## config.mk

```make
export PLATFORM = asap7
export DESIGN_NAME = fib_stack_engine
export DESIGN_NICKNAME = d
export VERILOG_FILES = /design/src/rtl/fib_pkg.sv /design/src/rtl/fib_lifo.sv /design/src/rtl/fib_stack_engine.sv
export SDC_FILE = /design/constraint.sdc
export NUM_CORES = 1
export LEC_CHECK = 0
export BUFFER_PORTS_ARGS = -buffer_cell BUFx2_ASAP7_75t_R
export CAP_MARGIN = 15
export CORE_ASPECT_RATIO = 2
export CORE_UTILIZATION = 30
export CORNER = BC
export CTS_CLUSTER_DIAMETER = 30
export DETAILED_ROUTE_END_ITERATION = 16
export GPL_TIMING_DRIVEN = 0
export SETUP_SLACK_MARGIN = 20.0
export SYNTH_ARGS = -nofsm -noshare
export SYNTH_HDL_FRONTEND = slang
export SYNTH_SLANG_ARGS = --single-unit
```

## constraint.sdc

```tcl
# times in ps, capacitances in fF
create_clock -name clk -period 400 [get_ports clk]
set_input_delay 40 -clock clk [delete_from_list [all_inputs] [get_ports clk]]
set_output_delay 40 -clock clk [all_outputs]
set_load 5 [all_outputs]
```

## src/rtl/fib_pkg.sv

```systemverilog
// Shared state encoding and leaf indices for the stack-driven sequence engine.
package fib_pkg;

  typedef enum logic [2:0] {IDLE, LOAD, POP, EVAL, PUSH1, PUSH2, FIN} state_e;

  localparam int LEAF0 = 0;
  localparam int LEAF1 = 1;

endpackage

```

## src/rtl/fib_lifo.sv

```systemverilog
// LIFO of pending indices: synchronous push/pop, registered read data, async reset
// plus a synchronous clear. A push while full is dropped; the caller sees it through full.
module fib_lifo #(
  parameter int W     = 5,
  parameter int DEPTH = 16,
  parameter int PTR_W = $clog2(DEPTH + 1)
) (
  input  logic             clk,
  input  logic             rst_n,
  input  logic             clr,
  input  logic             push,
  input  logic             pop,
  input  logic [W-1:0]     wdata,
  output logic [W-1:0]     rdata,
  output logic             empty,
  output logic             full,
  output logic [PTR_W-1:0] count
);

  localparam int AW = (DEPTH > 1) ? $clog2(DEPTH) : 1;

  logic [W-1:0]     mem_q [DEPTH];
  logic [W-1:0]     rdata_q;
  logic [PTR_W-1:0] count_q, count_d;
  logic [AW-1:0]    wr_idx, rd_idx;
  logic             do_push, do_pop;

  assign full    = (count_q == PTR_W'(DEPTH));
  assign empty   = (count_q == '0);
  assign do_push = push & ~full;
  assign do_pop  = pop & ~empty;
  assign wr_idx  = AW'(count_q);
  assign rd_idx  = AW'(count_q - PTR_W'(1));
  assign rdata   = rdata_q;
  assign count   = count_q;

  always_comb begin
    count_d = count_q;
    if (clr)          count_d = '0;
    else if (do_push) count_d = count_q + PTR_W'(1);
    else if (do_pop)  count_d = count_q - PTR_W'(1);
  end

  always_ff @(posedge clk or negedge rst_n) begin
    if (!rst_n) count_q <= '0;
    else        count_q <= count_d;
  end

  always_ff @(posedge clk) begin
    if (do_push) mem_q[wr_idx] <= wdata;
    if (do_pop)  rdata_q       <= mem_q[rd_idx];
  end

  push_pop_exclusive: assert property (@(posedge clk) disable iff (!rst_n) !(push && pop));

endmodule

```

## src/rtl/fib_stack_engine.sv

```systemverilog
// Second-order sequence engine G(k)=G(k-1)+G(k-2) with seeds base0/base1, evaluated
// by explicit recursion on a LIFO of pending indices; start/busy/done handshake.
module fib_stack_engine
  import fib_pkg::*;
#(
  parameter int N_W    = 5,
  parameter int DATA_W = 32,
  parameter int DEPTH  = 16,
  parameter int PTR_W  = $clog2(DEPTH + 1)
) (
  input  logic              clk,
  input  logic              rst_n,
  input  logic              start,
  input  logic [N_W-1:0]    n_in,
  input  logic [DATA_W-1:0] base0,
  input  logic [DATA_W-1:0] base1,
  output logic              busy,
  output logic              done,
  output logic [DATA_W-1:0] result,
  output logic              ovf,
  output logic              stack_err,
  output logic [PTR_W-1:0]  peak
);

  state_e              state_q, state_d;
  logic [N_W-1:0]      n_q;
  logic [DATA_W-1:0]   base0_q, base1_q;
  logic [DATA_W-1:0]   acc_q, acc_d, result_q, result_d, leaf;
  logic [DATA_W:0]     sum;
  logic                ovf_q, ovf_d, err_q, err_d;
  logic [PTR_W-1:0]    peak_q, peak_d, cnt_inc;
  logic                latch, push, pop, clr;
  logic [N_W-1:0]      wdata, k;
  logic                empty, full;
  logic [PTR_W-1:0]    count;

  fib_lifo #(.W(N_W), .DEPTH(DEPTH), .PTR_W(PTR_W)) u_lifo (
    .clk   (clk),
    .rst_n (rst_n),
    .clr   (clr),
    .push  (push),
    .pop   (pop),
    .wdata (wdata),
    .rdata (k),
    .empty (empty),
    .full  (full),
    .count (count)
  );

  assign leaf    = (k == N_W'(LEAF0)) ? base0_q : base1_q;
  assign sum     = {1'b0, acc_q} + {1'b0, leaf};
  assign cnt_inc = count + PTR_W'(1);

  always_comb begin
    state_d  = state_q;
    acc_d    = acc_q;
    ovf_d    = ovf_q;
    err_d    = err_q;
    peak_d   = peak_q;
    result_d = result_q;
    latch    = 1'b0;
    push     = 1'b0;
    pop      = 1'b0;
    clr      = 1'b0;
    wdata    = '0;
    case (state_q)
      IDLE: if (start) begin
        latch   = 1'b1;
        clr     = 1'b1;
        acc_d   = '0;
        ovf_d   = 1'b0;
        err_d   = 1'b0;
        peak_d  = '0;
        state_d = LOAD;
      end
      LOAD: begin
        push    = 1'b1;
        wdata   = n_q;
        state_d = POP;
      end
      POP: begin
        pop     = 1'b1;
        state_d = EVAL;
      end
      EVAL: if (k <= N_W'(LEAF1)) begin
        acc_d   = sum[DATA_W-1:0];
        ovf_d   = ovf_q | sum[DATA_W];
        state_d = empty ? FIN : POP;
      end else begin
        state_d = PUSH1;
      end
      PUSH1: begin
        push    = 1'b1;
        wdata   = k - N_W'(1);
        state_d = PUSH2;
      end
      PUSH2: begin
        push    = 1'b1;
        wdata   = k - N_W'(2);
        state_d = POP;
      end
      FIN: begin
        clr     = 1'b1;
        state_d = IDLE;
      end
      default: state_d = IDLE;
    endcase
    // A push into a full LIFO aborts the job with a zero result.
    if (push) begin
      if (full) begin
        err_d   = 1'b1;
        state_d = FIN;
      end else if (cnt_inc > peak_q) begin
        peak_d = cnt_inc;
      end
    end
    if (state_d == FIN) result_d = err_d ? '0 : acc_d;
  end

  always_ff @(posedge clk or negedge rst_n) begin
    if (!rst_n) begin
      state_q  <= IDLE;
      acc_q    <= '0;
      result_q <= '0;
      ovf_q    <= 1'b0;
      err_q    <= 1'b0;
      peak_q   <= '0;
    end else begin
      state_q  <= state_d;
      acc_q    <= acc_d;
      result_q <= result_d;
      ovf_q    <= ovf_d;
      err_q    <= err_d;
      peak_q   <= peak_d;
    end
  end

  always_ff @(posedge clk) begin
    if (latch) begin
      n_q     <= n_in;
      base0_q <= base0;
      base1_q <= base1;
    end
  end

  assign busy      = (state_q != IDLE);
  assign done      = (state_q == FIN);
  assign result    = result_q;
  assign ovf       = ovf_q;
  assign stack_err = err_q;
  assign peak      = peak_q;

endmodule
```

==> results of run 1 <==
worst max-delay path, stage by stage, from the launching register on:
cell and delay (ps):
DFFHQNx1 37, BUFx3 18, AND5x2 35, BUFx6f 17, BUFx12f 12, NAND2x2 6, AND2x4 16, FAx1 20
AND3x1 25, AOI211x1 13, OA211x2 31, AO32x1 26, OA21x2 20, BUFx6f 15, AOI21x1 15, XNOR2x1 20
AND5x1 29, AO211x2 17
synthesized netlist by cell type (6+ instances only):
cell,n,share of area (%)
AND2x2,88,3.7
AND3x1,73,3.0
AND4x1,17,0.83
AO21x1,187,7.8
AO22x1,26,1.6
AO32x1,7,0.39
AOI211x1,8,0.67
AOI21x1,22,1.2
BUFx2,84,2.9
BUFx3,10,0.42
DFFASRHQNx1,79,14
DFFHQNx1,154,21
INVx1,137,2.9
MAJx2,28,1.8
NAND2x1,127,5.3
NAND3x1,13,1.0
NOR2x1,97,4.1
NOR3x1,7,0.54
OA211x2,46,2.6
OA21x2,110,5.4
OA22x2,6,0.42
OAI21x1,50,2.8
OAI22x1,9,0.63
OR2x2,38,1.6
OR3x1,88,3.7
OR4x1,42,2.0
OR5x1,7,0.39
XNOR2x2,38,2.9
XOR2x2,13,1.0
state kept, by name (all words and copies together) (netlist names), 32 cells and up:
signal,flops
result,32
base0_q,32
u_lifo.mem_q,80
acc_q,32
base1_q,32
power by group through the flow:
stage	Combinational, uW	Clock (uW)	Sequential, uW
finish	2880	714	1720
global placement	2750	0	1740
floorplan	2410	0	1690
CTS	2840	722	1720
global route	2990	743	1740
detailed placement	2770	0	1740
stage by stage:
step	setup TNS [ps]	utilization (%)
after CTS	0	35.71
after global placement	-52.77	33.07
after global routing	-2.459	36.06
final	0	36.06
after floorplan	0	-
after detailed placement	-54.49	33.16
layout make-up:
type | instances | area (um2) | area share [%]
Buffer | 98 | 8.602 | 3.436
Clock buffer | 20 | 5.249 | 2.097
Multi-Input combinational cell | 1175 | 121.7 | 48.60
Sequential cell | 233 | 74.87 | 29.91
Timing Repair Buffer | 275 | 21.39 | 8.544
Tie cell | 79 | 3.455 | 1.380
Tap cell | 276 | 8.048 | 3.215
Clock inverter | 4 | 1.064 | 0.4252
Inverter | 137 | 5.992 | 2.394
path summary, 6_finish.rpt:
| kind | slack (ps) | cells after the start | endpoint | startpoint |
|---|---|---|---|---|
| max | 4 | 17 | result[26]$_DFFE_PN0P_ | u_lifo.rdata[3]$_DFFE_PP_ |
| min | 0.5 | 3 | base0_q[22]$_DFFE_PP_ | base0[22] |
| max reg2reg | 4 | 17 | result[26]$_DFFE_PN0P_ | u_lifo.rdata[3]$_DFFE_PP_ |
| min reg2reg | 37 | 1 | u_lifo.mem_q[14][4]$_DFFE_PP_ | u_lifo.mem_q[14][4]$_DFFE_PP_ |
| max in group asynchronous | 310 | 6 | peak[2]$_DFF_PN0_ | rst_n |
| min in group asynchronous | 12 | 4 | acc_q[16]$_DFF_PN0_ | rst_n |
routing by layer:
metal  routed length, um  global-route usage, %
M7                     0                      0
M6                     0                      0
M5                    77                  1.055
M4                   512                  1.723
M3                  2600                  15.19
M2                  2442                  21.04
logic make-up after synthesis:
| kind of cell | count (synthesis) | share of synthesized area, % |
|---|---|---|
| XOR/XNOR | 54 | 4.154 |
| AO/OA/AOI/OAI | 486 | 24.91 |
| AND/OR/NAND/NOR | 606 | 26.85 |
| other | 1 | 0.02088 |
| flip-flops | 233 | 35.73 |
| adder cells (fa/ha/maj) | 29 | 1.851 |
| buffers and inverters | 235 | 6.479 |
what timing repair did:
item | 4_1_cts | 5_1_grt
setup endpoints to repair | 21 | 20
hold endpoints to repair | 90 | 0
pin swaps | 17 | 35
gates cloned | 0 | 1
hold buffers | 117 | 0
gates resized for setup | 13 | 17
setup buffers | 25 | 19
==> results by group, run 1 <==
Die
  – Die boundary width: 20.69 um
  – Die span in y: just under 40 um
  – Die area: between 800 and 900 um2
  – CORE AREA: 694.2 um2
  – Starting Density: 30.18%
  – I/O pin count: 113
  – Row count: 138

Timing
  – Post-layout minimum cycle time: 396.1 ps
  – Worst Max-Slew Pin Slew: 75.81 ps
  – Final worst setup slack: 3.921 ps
  – RSZ-0062 raised after global routing: true
  – Fmax achieved: 2.525 GHz
  – Pins Over Slew Limit: 0
  – Relative slew slack: between 70% and 80%
  – Final Hold Fails: 0
  – Fin crit share: 99.02%
  – Clk_skew: 7.593 ps
  – Final setup fails: 0
  – Hold Slack: between 0.4 and 0.5 ps

Global route
  – Vias in the first global route: 14270
  – Global-route wire length before repair: 8.242 mm
  – Total grt overflow: 0
  – Largest net degree at the start of global routing: 37
  – Total GRT Usage: under 10%

Clock tree
  – Worst-path clk slew: 18 ps
  – Sink Count: 233
  – CTS buffer count: 14
  – CTS Buffer Depth: 3
  – Worst-skew pair later-pin latency: 66 ps
  – # H-tree levels: 1
  – CTS tree: built
  – Root buf cell: BUFx8

Power
  – Leakage dissipation: 0.1567 uW
  – Switch share: 39.89%
  – Worst vdd ir: between 5000 and 6000 uV
  – Clock share of power: 13.4%
  – PD cells: approximately 21000 nW/um2
  – Tot Pwr: 5310 uW
  – Sw power: 2118 uW
  – Sequential power share: between 30% and 40%
  – P_int: approximately 3200 uW
  – Combinational share of power: around 54%

Detailed routing
  – DR vias/cell: about 7.2
  – # DRC: 0
  – Final WL: 5.632 mm
  – DRT iter0 DRCs: about 440
  – DRT Pass-1 Iters: 4
  – Drt wl/cell: 2.452 um
  – Antenna-violating nets left: 0
  – Via count: 16650

Setup path
  – CP required: 449 ps
  – Crit end category: flip-flop
  – Type of the worst setup path: reg2reg
  – Arr. time, crit path: 445 ps
  – Startpoint types: flip-flop
  – Crit Path Max Fanout: 6

Synth
  – Async S/R FF share, synth: approximately 34%
  – Seq cells post-synth: between 200 and 250
  – Yosys Warn Count: 1
  – Synth cell types: between 40 and 50
  – Synthesized area per cell: about 0.13 um2
  – Sequential element share of the synthesized area: 35.73%
  – Mapped Cells: 1644
  – Cell Area, Synth: 209.5 um2
  – Main synth FF type: DFFHQNx1

Layout
  – Commonest non-fill, non-tap cells in the layout: BUFx2 (310), AO21x1 (184), DFFHQNx1 (153), INVx1 (137), NAND2x1 (122)
  – P&R area growth vs syn: 19.49%
  – Most common cell after layout, fill and taps aside: BUFx2
  – Final instance area: 250.3 um2
  – Post-layout nets: 2086
  – Ant diodes: 0
  – Layout cell share with drive strength beyond 1: 39.49%
  – Fin cells: 2297
  – # fillers: 3299

Min path
  – HP Class: in2reg

Placement
  – Detail Placement HPWL: 4.200 mm
  – Port Buffers: 111
  – Placed cell areas: 230.2 um2
  – Gpl congestion: between 0.6 and 0.7
  – Placed cell count: 2111
  – Pre-CTS setup slack: -19.78 ps

Job
  – Max Cap Violations: 0

Status
  – Outcome: complete, no violations
Power figures use the tool's default switching activity.
==> run 2: changes to the inputs <==
Settings changed: PLACE_DENSITY set to 0.59.
==> results by group, run 2 (same netlist as run 1, synthesis figures left out) <==
Setup path
  – Crit end category: flip-flop
  – RR Endpoint: result[26]$_DFFE_PN0P_
  – Startpoint types: flip-flop
  – R2r setup slk: around 10 ps
  – Worst r2r src: u_lifo.rdata[3]$_DFFE_PP_
  – CP required: 450 ps
  – R2R depth: 17
  – Setup crit start: u_lifo.rdata[3]$_DFFE_PP_
  – Type of the worst setup path: reg2reg
  – Crit Path Max Fanout: 6
  – Arr. time, crit path: 440 ps

Clock tree
  – CTS Buffer Depth: 3
  – CTS tree: built
  – Sink Count: 233
  – # H-tree levels: 1
  – CTS buffer count: 14
  – Worst-path clk slew: between 15 and 20 ps
  – Worst-skew pair later-pin latency: 67 ps
  – Root buf cell: BUFx8

Die
  – I/O pin count: about 110
  – Row count: 138
  – CORE AREA: 694.2 um2
  – Die area: 814.4 um2
  – Die boundary width: 20.69 um
  – Starting Density: 30.18%
  – Die span in y: 39.37 um

Timing
  – Final setup fails: 0
  – Worst Max-Slew Pin Slew: slightly below 80 ps
  – Post-route setup TNS: 0 ps
  – Relative slew slack: 75.28%
  – Fin crit share: 97.52%
  – Pins Over Slew Limit: 0
  – Final Hold Fails: 0
  – Post-layout minimum cycle time: between 300 and 400 ps
  – Fmax achieved: between 2 and 3 GHz
  – RSZ-0062 raised after global routing: true
  – Clk_skew: 7.567 ps
  – Hold Slack: around 3.1 ps

Layout
  – Post-layout nets: 2070
  – Layout cell share with drive strength beyond 1: 39.05%
  – P&R area growth vs syn: 18.37%
  – # fillers: 3351
  – Largest Register: u_lifo.mem_q
  – Most common cell after layout, fill and taps aside: BUFx2
  – Ant diodes: 0
  – Commonest non-fill, non-tap cells in the layout: BUFx2 (310), AO21x1 (183), DFFHQNx1 (153), INVx1 (137), NAND2x1 (123)
  – Max reg flops: 80

Detailed routing
  – DRT iter0 DRCs: 380
  – DR vias/cell: 7.297
  – Drt wl/cell: 2.465 um
  – Antenna-violating nets left: 0
  – Final WL: about 5.6 mm
  – # DRC: 0
  – Via count: 16640
  – DRT Pass-1 Iters: 6

Power
  – P_int: about 3100 uW
  – Sequential power share: between 30% and 40%
  – Combinational share of power: 54.3%
  – Worst vdd ir: 5229 uV
  – Leakage dissipation: 0.1537 uW
  – Sw power: 2114 uW
  – Clock share of power: 13.0%
  – PD cells: 21200 nW/um2
  – Switch share: 40.21%

Min path
  – HP Class: in2reg
  – Worst Hold End: base0_q[22]$_DFFE_PP_
  – Hold Path Origin: base0[22]
  – Hold depth: 3

Placement
  – Gpl congestion: 0.5858
  – Detail Placement HPWL: ~4.2 mm
  – Port Buffers: about 110

Global route
  – Largest net degree at the start of global routing: 29
  – Total GRT Usage: 8.022%
  – Vias in the first global route: 14370
  – Global-route wire length before repair: 8.266 mm
  – Total grt overflow: 0

Job
  – Max Cap Violations: 0

Status
  – Outcome: complete, no violations
[run 2: cell types whose count changed in the layout (fill, tap and decap cells not counted), moves of 2 or more]
| cell | delta |
|---|---|
| AND4x1 | -2 |
| AND4x2 | +2 |
| BUFx12f | -3 |
| BUFx3 | -14 |
| BUFx6f | +2 |
| BUFx8 | -3 |
| CKINVDCx8 | -2 |
| INVx6 | +2 |
[run 2: area by class of cell]
cell class                 count  area, um2  area share, %
clock buffer                  17      4.724          1.905
clock inverter                 7      1.108         0.4468
multi-input combinational   1175      121.6          49.05
tie                           79      3.455          1.393
timing repair buffer         259      19.99          8.060
inverter                     137      5.992          2.416
buffer                        98      8.179          3.298
tap                          276      8.048          3.245
sequential                   233      74.87          30.19
[run 2: worst max-delay path by stage]
stage / slack [ps] / depth (start not counted) / endpoint
2_1_floorplan: 20 / 17 / result[26]$_DFFE_PN0P_
3_3_place_gp: -20 / 17 / result[26]$_DFFE_PN0P_
3_5_place_dp: -19 / 17 / result[26]$_DFFE_PN0P_
4_1_cts: 10 / 17 / result[26]$_DFFE_PN0P_
5_1_grt: -0.1 / 17 / result[26]$_DFFE_PN0P_
6_report: 10 / 17 / result[26]$_DFFE_PN0P_
[run 2: metal layers]
metal | GRT usage [%] | wire [um]
M7 | 0 | 0
M6 | 0 | 0
M5 | 0.8992 | 58
M4 | 1.613 | 524
M3 | 15.32 | 2562
M2 | 21.32 | 2476
[run 2: stage by stage]
| stage | setup slack [ps] | instances | utilization [%] | instance area [um2] | total power [uW] |
|---|---|---|---|---|---|
| global route | -0.1048 | 2281 | 35.73 | 248.0 | 5423 |
| floorplan | 19.85 | 1722 | - | 213.4 | 4099 |
| detailed placement | -18.56 | 2111 | 33.16 | 230.2 | 4514 |
| CTS | 9.538 | 2275 | 35.62 | 247.2 | 5245 |
| finish | 9.934 | 2281 | 35.73 | 248.0 | 5257 |
| global placement | -19.65 | 2109 | 33.07 | 229.5 | 4501 |
[run 2: timing repair]
action                     in CTS  in global routing
setup endpoints to repair      21                 21
setup buffers                  24                  6
resized for setup              16                  7
hold endpoints to repair       93                  0
pin swaps                      21                 18
hold buffers                  116                  0
[run 2: critical path, cell delays in order, from the launching register on]
cell and delay (ps):
DFFHQNx1 37, BUFx3 18, AND5x2 36, BUFx6f 17, BUFx12f 12, NAND2x2 6
AND2x4 16, FAx1 20, AND3x1 25, AOI211x1 12, OA211x2 29, AO32x1 26
OA21x2 19, BUFx6f 14, AOI21x1 16, XNOR2x1 19, AND5x1 29, AO211x2 17
[run 2: power by group through the flow]
| stage | Combinational [uW] | Sequential (uW) | Clock [uW] |
|---|---|---|---|
| 2_1_floorplan | 2410 | 1690 | 0 |
| 3_3_place_gp | 2760 | 1740 | 0 |
| 3_5_place_dp | 2770 | 1740 | 0 |
| 4_1_cts | 2830 | 1720 | 695 |
| 5_1_grt | 2970 | 1730 | 718 |
| 6_report | 2850 | 1720 | 685 |
==> run 3: changes to the inputs <==
Settings changed: CAP_MARGIN 15 to unset, SYNTH_HIERARCHICAL set to 1, SYNTH_MINIMUM_KEEP_SIZE set to 0.
==> results by group, run 3 <==
Detailed routing
  – # DRC: 0
  – M3 routed WL: 3.561 mm
  – M2 wire length: 2.022 mm
  – M4 routed WL: 351 um
  – Final WL: 6.211 mm
  – Antenna-violating nets left: 0
  – DRT iter0 DRCs: 304
  – Top routing layer used: M5
  – DR vias/cell: about 7.3
  – Via count: 16590
  – DRT Pass-1 Iters: 4
  – Drt wl/cell: 2.715 um

Die
  – I/O pin count: approximately 110
  – Row count: ~140
  – Die span in y: 39.73 um
  – Die area: between 800 and 900 um2
  – Starting Density: 30.29%
  – CORE AREA: 705.3 um2
  – Die boundary width: 20.87 um

Synth
  – Yosys Warn Count: 33
  – Async S/R FF share, synth: 33.91%
  – Sequential element share of the synthesized area: 35.04%
  – Main combinational cell family by area after synthesis: compound AO/OA/AOI/OAI gates
  – Complex-gate fraction of the synthesized area: approximately a quarter
  – Cell Area, Synth: around 210 um2
  – Share of Yosys cell area claimed by the top area cell type: 21.02%
  – Most common library cells after synthesis: AO21x1 (196), DFFHQNx1 (154), INVx1 (145), NAND2x1 (128), NOR2x1 (114)
  – Synth area leaders: DFFHQNx1 (21%), DFFASRHQNx1 (14%), AO21x1 (8.0%)
  – Main synth FF type: DFFHQNx1
  – Synthesized area per cell: 0.1291 um2
  – Adder-cell area share of the yosys netlist: about 1.3%
  – XOR/XNOR Fraction of Synth Area: 3.058%
  – Mapped Cells: 1654
  – Most frequent cell after synthesis: AO21x1
  – Simple-Gate Fraction of Synth Area: 26.40%
  – Seq cells post-synth: 233
  – Largest area contributor in the netlist: DFFHQNx1
  – Synth cell types: 54

Placement
  – Pre-CTS setup slack: -1.847 ps
  – Gpl congestion: 0.6183
  – Detail Placement HPWL: slightly below 5 mm
  – Port Buffers: approximately 110
  – Placed cell areas: between 200 and 250 um2
  – Placed cell count: roughly 2100

Job
  – Max Cap Violations: 0

Power
  – Worst vdd ir: 3118 uV
  – PD cells: 5959 nW/um2
  – Leakage dissipation: 0.1795 uW

Clock tree
  – Worst-path clk slew: 15 ps
  – Sink Count: around 230
  – CTS buffer count: 14
  – # H-tree levels: 1
  – CTS tree: built
  – Root buf cell: BUFx8
  – Worst-skew pair later-pin latency: 66 ps
  – CTS Buffer Depth: 3

Setup path
  – Startpoint types: flip-flop
  – R2r setup slk: approximately 2.6 ps
  – Crit end category: flip-flop
  – Slowest cell on crit path: DFFHQNx1
  – Worst r2r src: u_lifo/rdata[2]$_DFFE_PP_
  – Critical Path Max Stage Delay: 40 ps
  – CP required: 451 ps
  – RR Endpoint: result[28]$_DFFE_PN0P_
  – R2R depth: 15
  – Type of the worst setup path: reg2reg
  – Arr. time, crit path: around 450 ps
  – Crit-path cells: INVx1 > BUFx6f > OR5x1 > BUFx6f > BUFx4f > OR3x1 > OA211x2 > OA211x2 > OR4x1 > OA21x2 > OA21x2 > OA211x2 > NAND2x1 > AND3x1 > AO221x2
  – Cell repeated most along the worst path: OA211x2
  – Crit Path Max Fanout: 10

Timing
  – Worst Max-Slew Pin Slew: 127.6 ps
  – Hold Slack: 6.484 ps
  – Pins Over Slew Limit: 0
  – Relative slew slack: 60.11%
  – Post-layout minimum cycle time: 397.4 ps
  – Final worst setup slack: between 2 and 3 ps
  – RSZ-0062 raised after global routing: true
  – Final setup fails: 0
  – Clk_skew: approximately 6.3 ps
  – Final Hold Fails: 0
  – Fin crit share: 99.34%
  – Fmax achieved: approximately 2.5 GHz

Layout
  – Post-layout nets: 2074
  – Ant diodes: 0
  – Commonest non-fill, non-tap cells in the layout: BUFx2 (283), AO21x1 (192), DFFHQNx1 (154), INVx1 (142), NAND2x1 (124)
  – Layout cell share with drive strength beyond 1: 36.67%
  – Most common cell after layout, fill and taps aside: BUFx2
  – Final instance area: 251.2 um2
  – Largest Register: u_lifo/mem_q
  – P&R area growth vs syn: 17.62%
  – Core Util, Final: a little over a third
  – Fin cells: 2288
  – Max reg flops: 80

Min path
  – HP Class: in2reg
  – Hold depth: 3
  – Worst Hold End: base1_q[0]$_DFFE_PP_
  – Hold Path Origin: base1[0]

Global route
  – Total grt overflow: 0
  – Largest net degree at the start of global routing: 80
  – Global-route wire length before repair: 8.971 mm
  – Vias in the first global route: roughly 16000
  – Total GRT Usage: 8.808%

Status
  – Outcome: complete, no violations
## run 3: cell types whose count changed after synthesis, moves of 15 or more
cell     before  now
XNOR2x2      38   23
OAI21x1      50   67
NOR2x1       97  114
OR4x1        42   12
OA21x2      110   94
BUFx2        84   59
OR3x1        88   54
AND3x1       73   99
AND2x2       88   69
## run 3: what timing repair did
item / 4_1_cts / 5_1_grt
setup endpoints to repair: 30 / 30
endpoints found under the hold margin: 69 / 14
setup buffers: 18 / 12
gates cloned: 0 / 0
pin swaps: 20 / 10
hold buffers: 108 / 3
gates resized for setup: 22 / 4
## run 3: final cells by class
| cell class | count | area, um2 |
|---|---|---|
| Buffer | 96 | 9.973 |
| Clock buffer | 18 | 4.607 |
| Clock inverter | 6 | 0.8894 |
| Fill cell | 3353 | 454.0 |
| Inverter | 150 | 6.721 |
| Multi-Input combinational cell | 1173 | 123.0 |
| Sequential cell | 233 | 74.85 |
| Tap cell | 278 | 8.106 |
| Tie cell | 79 | 3.455 |
| Timing Repair Buffer | 255 | 19.58 |
## run 3: where the power goes
group | switching [uW] | internal [uW]
registers | 0 | 763
logic | 27.6 | 32.7
clock network | 342 | 332
## run 3: routing by layer
layer	global-route usage, %	up-vias
M1	-	6319
M2	16.22	9321
M3	21.64	797
M4	1.263	155
M5	2.937	0
M6	0	0
M7	0	-
## run 3: cells by family (layout without fill, tap and decap cells)
logic type	count (synthesis)	count (layout)
AO/OA/AOI/OAI	516	516
adder cells (fa/ha/maj)	21	21
buffers and inverters	246	525
other	2	79
AND/OR/NAND/NOR	596	596
flip-flops	233	233
XOR/XNOR	40	40
## run 3: worst max path at each step
stage                                   start                     end  slack [ps]  cells past startpoint
floorplan           u_lifo/rdata[4]$_DFFE_PP_  result[28]$_DFFE_PN0P_          37                     14
global placement    u_lifo/rdata[0]$_DFFE_PP_     acc_q[27]$_DFF_PN0_        -0.1                     14
detailed placement  u_lifo/rdata[4]$_DFFE_PP_     acc_q[27]$_DFF_PN0_          -2                     14
CTS                 u_lifo/rdata[2]$_DFFE_PP_     acc_q[28]$_DFF_PN0_          10                     18
global route        u_lifo/rdata[1]$_DFFE_PP_  result[31]$_DFFE_PN0P_         0.9                     16
finish              u_lifo/rdata[2]$_DFFE_PP_  result[28]$_DFFE_PN0P_           3                     15
## run 3: worst max-delay path: cells and delay by family (launching register included)
family,cells,cell delay (ps)
flip-flops,1,40
AO/OA/AOI/OAI,6,151
AND/OR/NAND/NOR,5,113
buffers and inverters,4,67
## run 3: per-stage QoR
stage / setup TNS [ps] / total power [uW]
3_5_place_dp: -3.902 / 822.9
6_report: 0 / 1497
2_1_floorplan: 0 / 797.5
4_1_cts: 0 / 1504
5_1_grt: 0 / 1531
3_3_place_gp: -0.1272 / 823.3
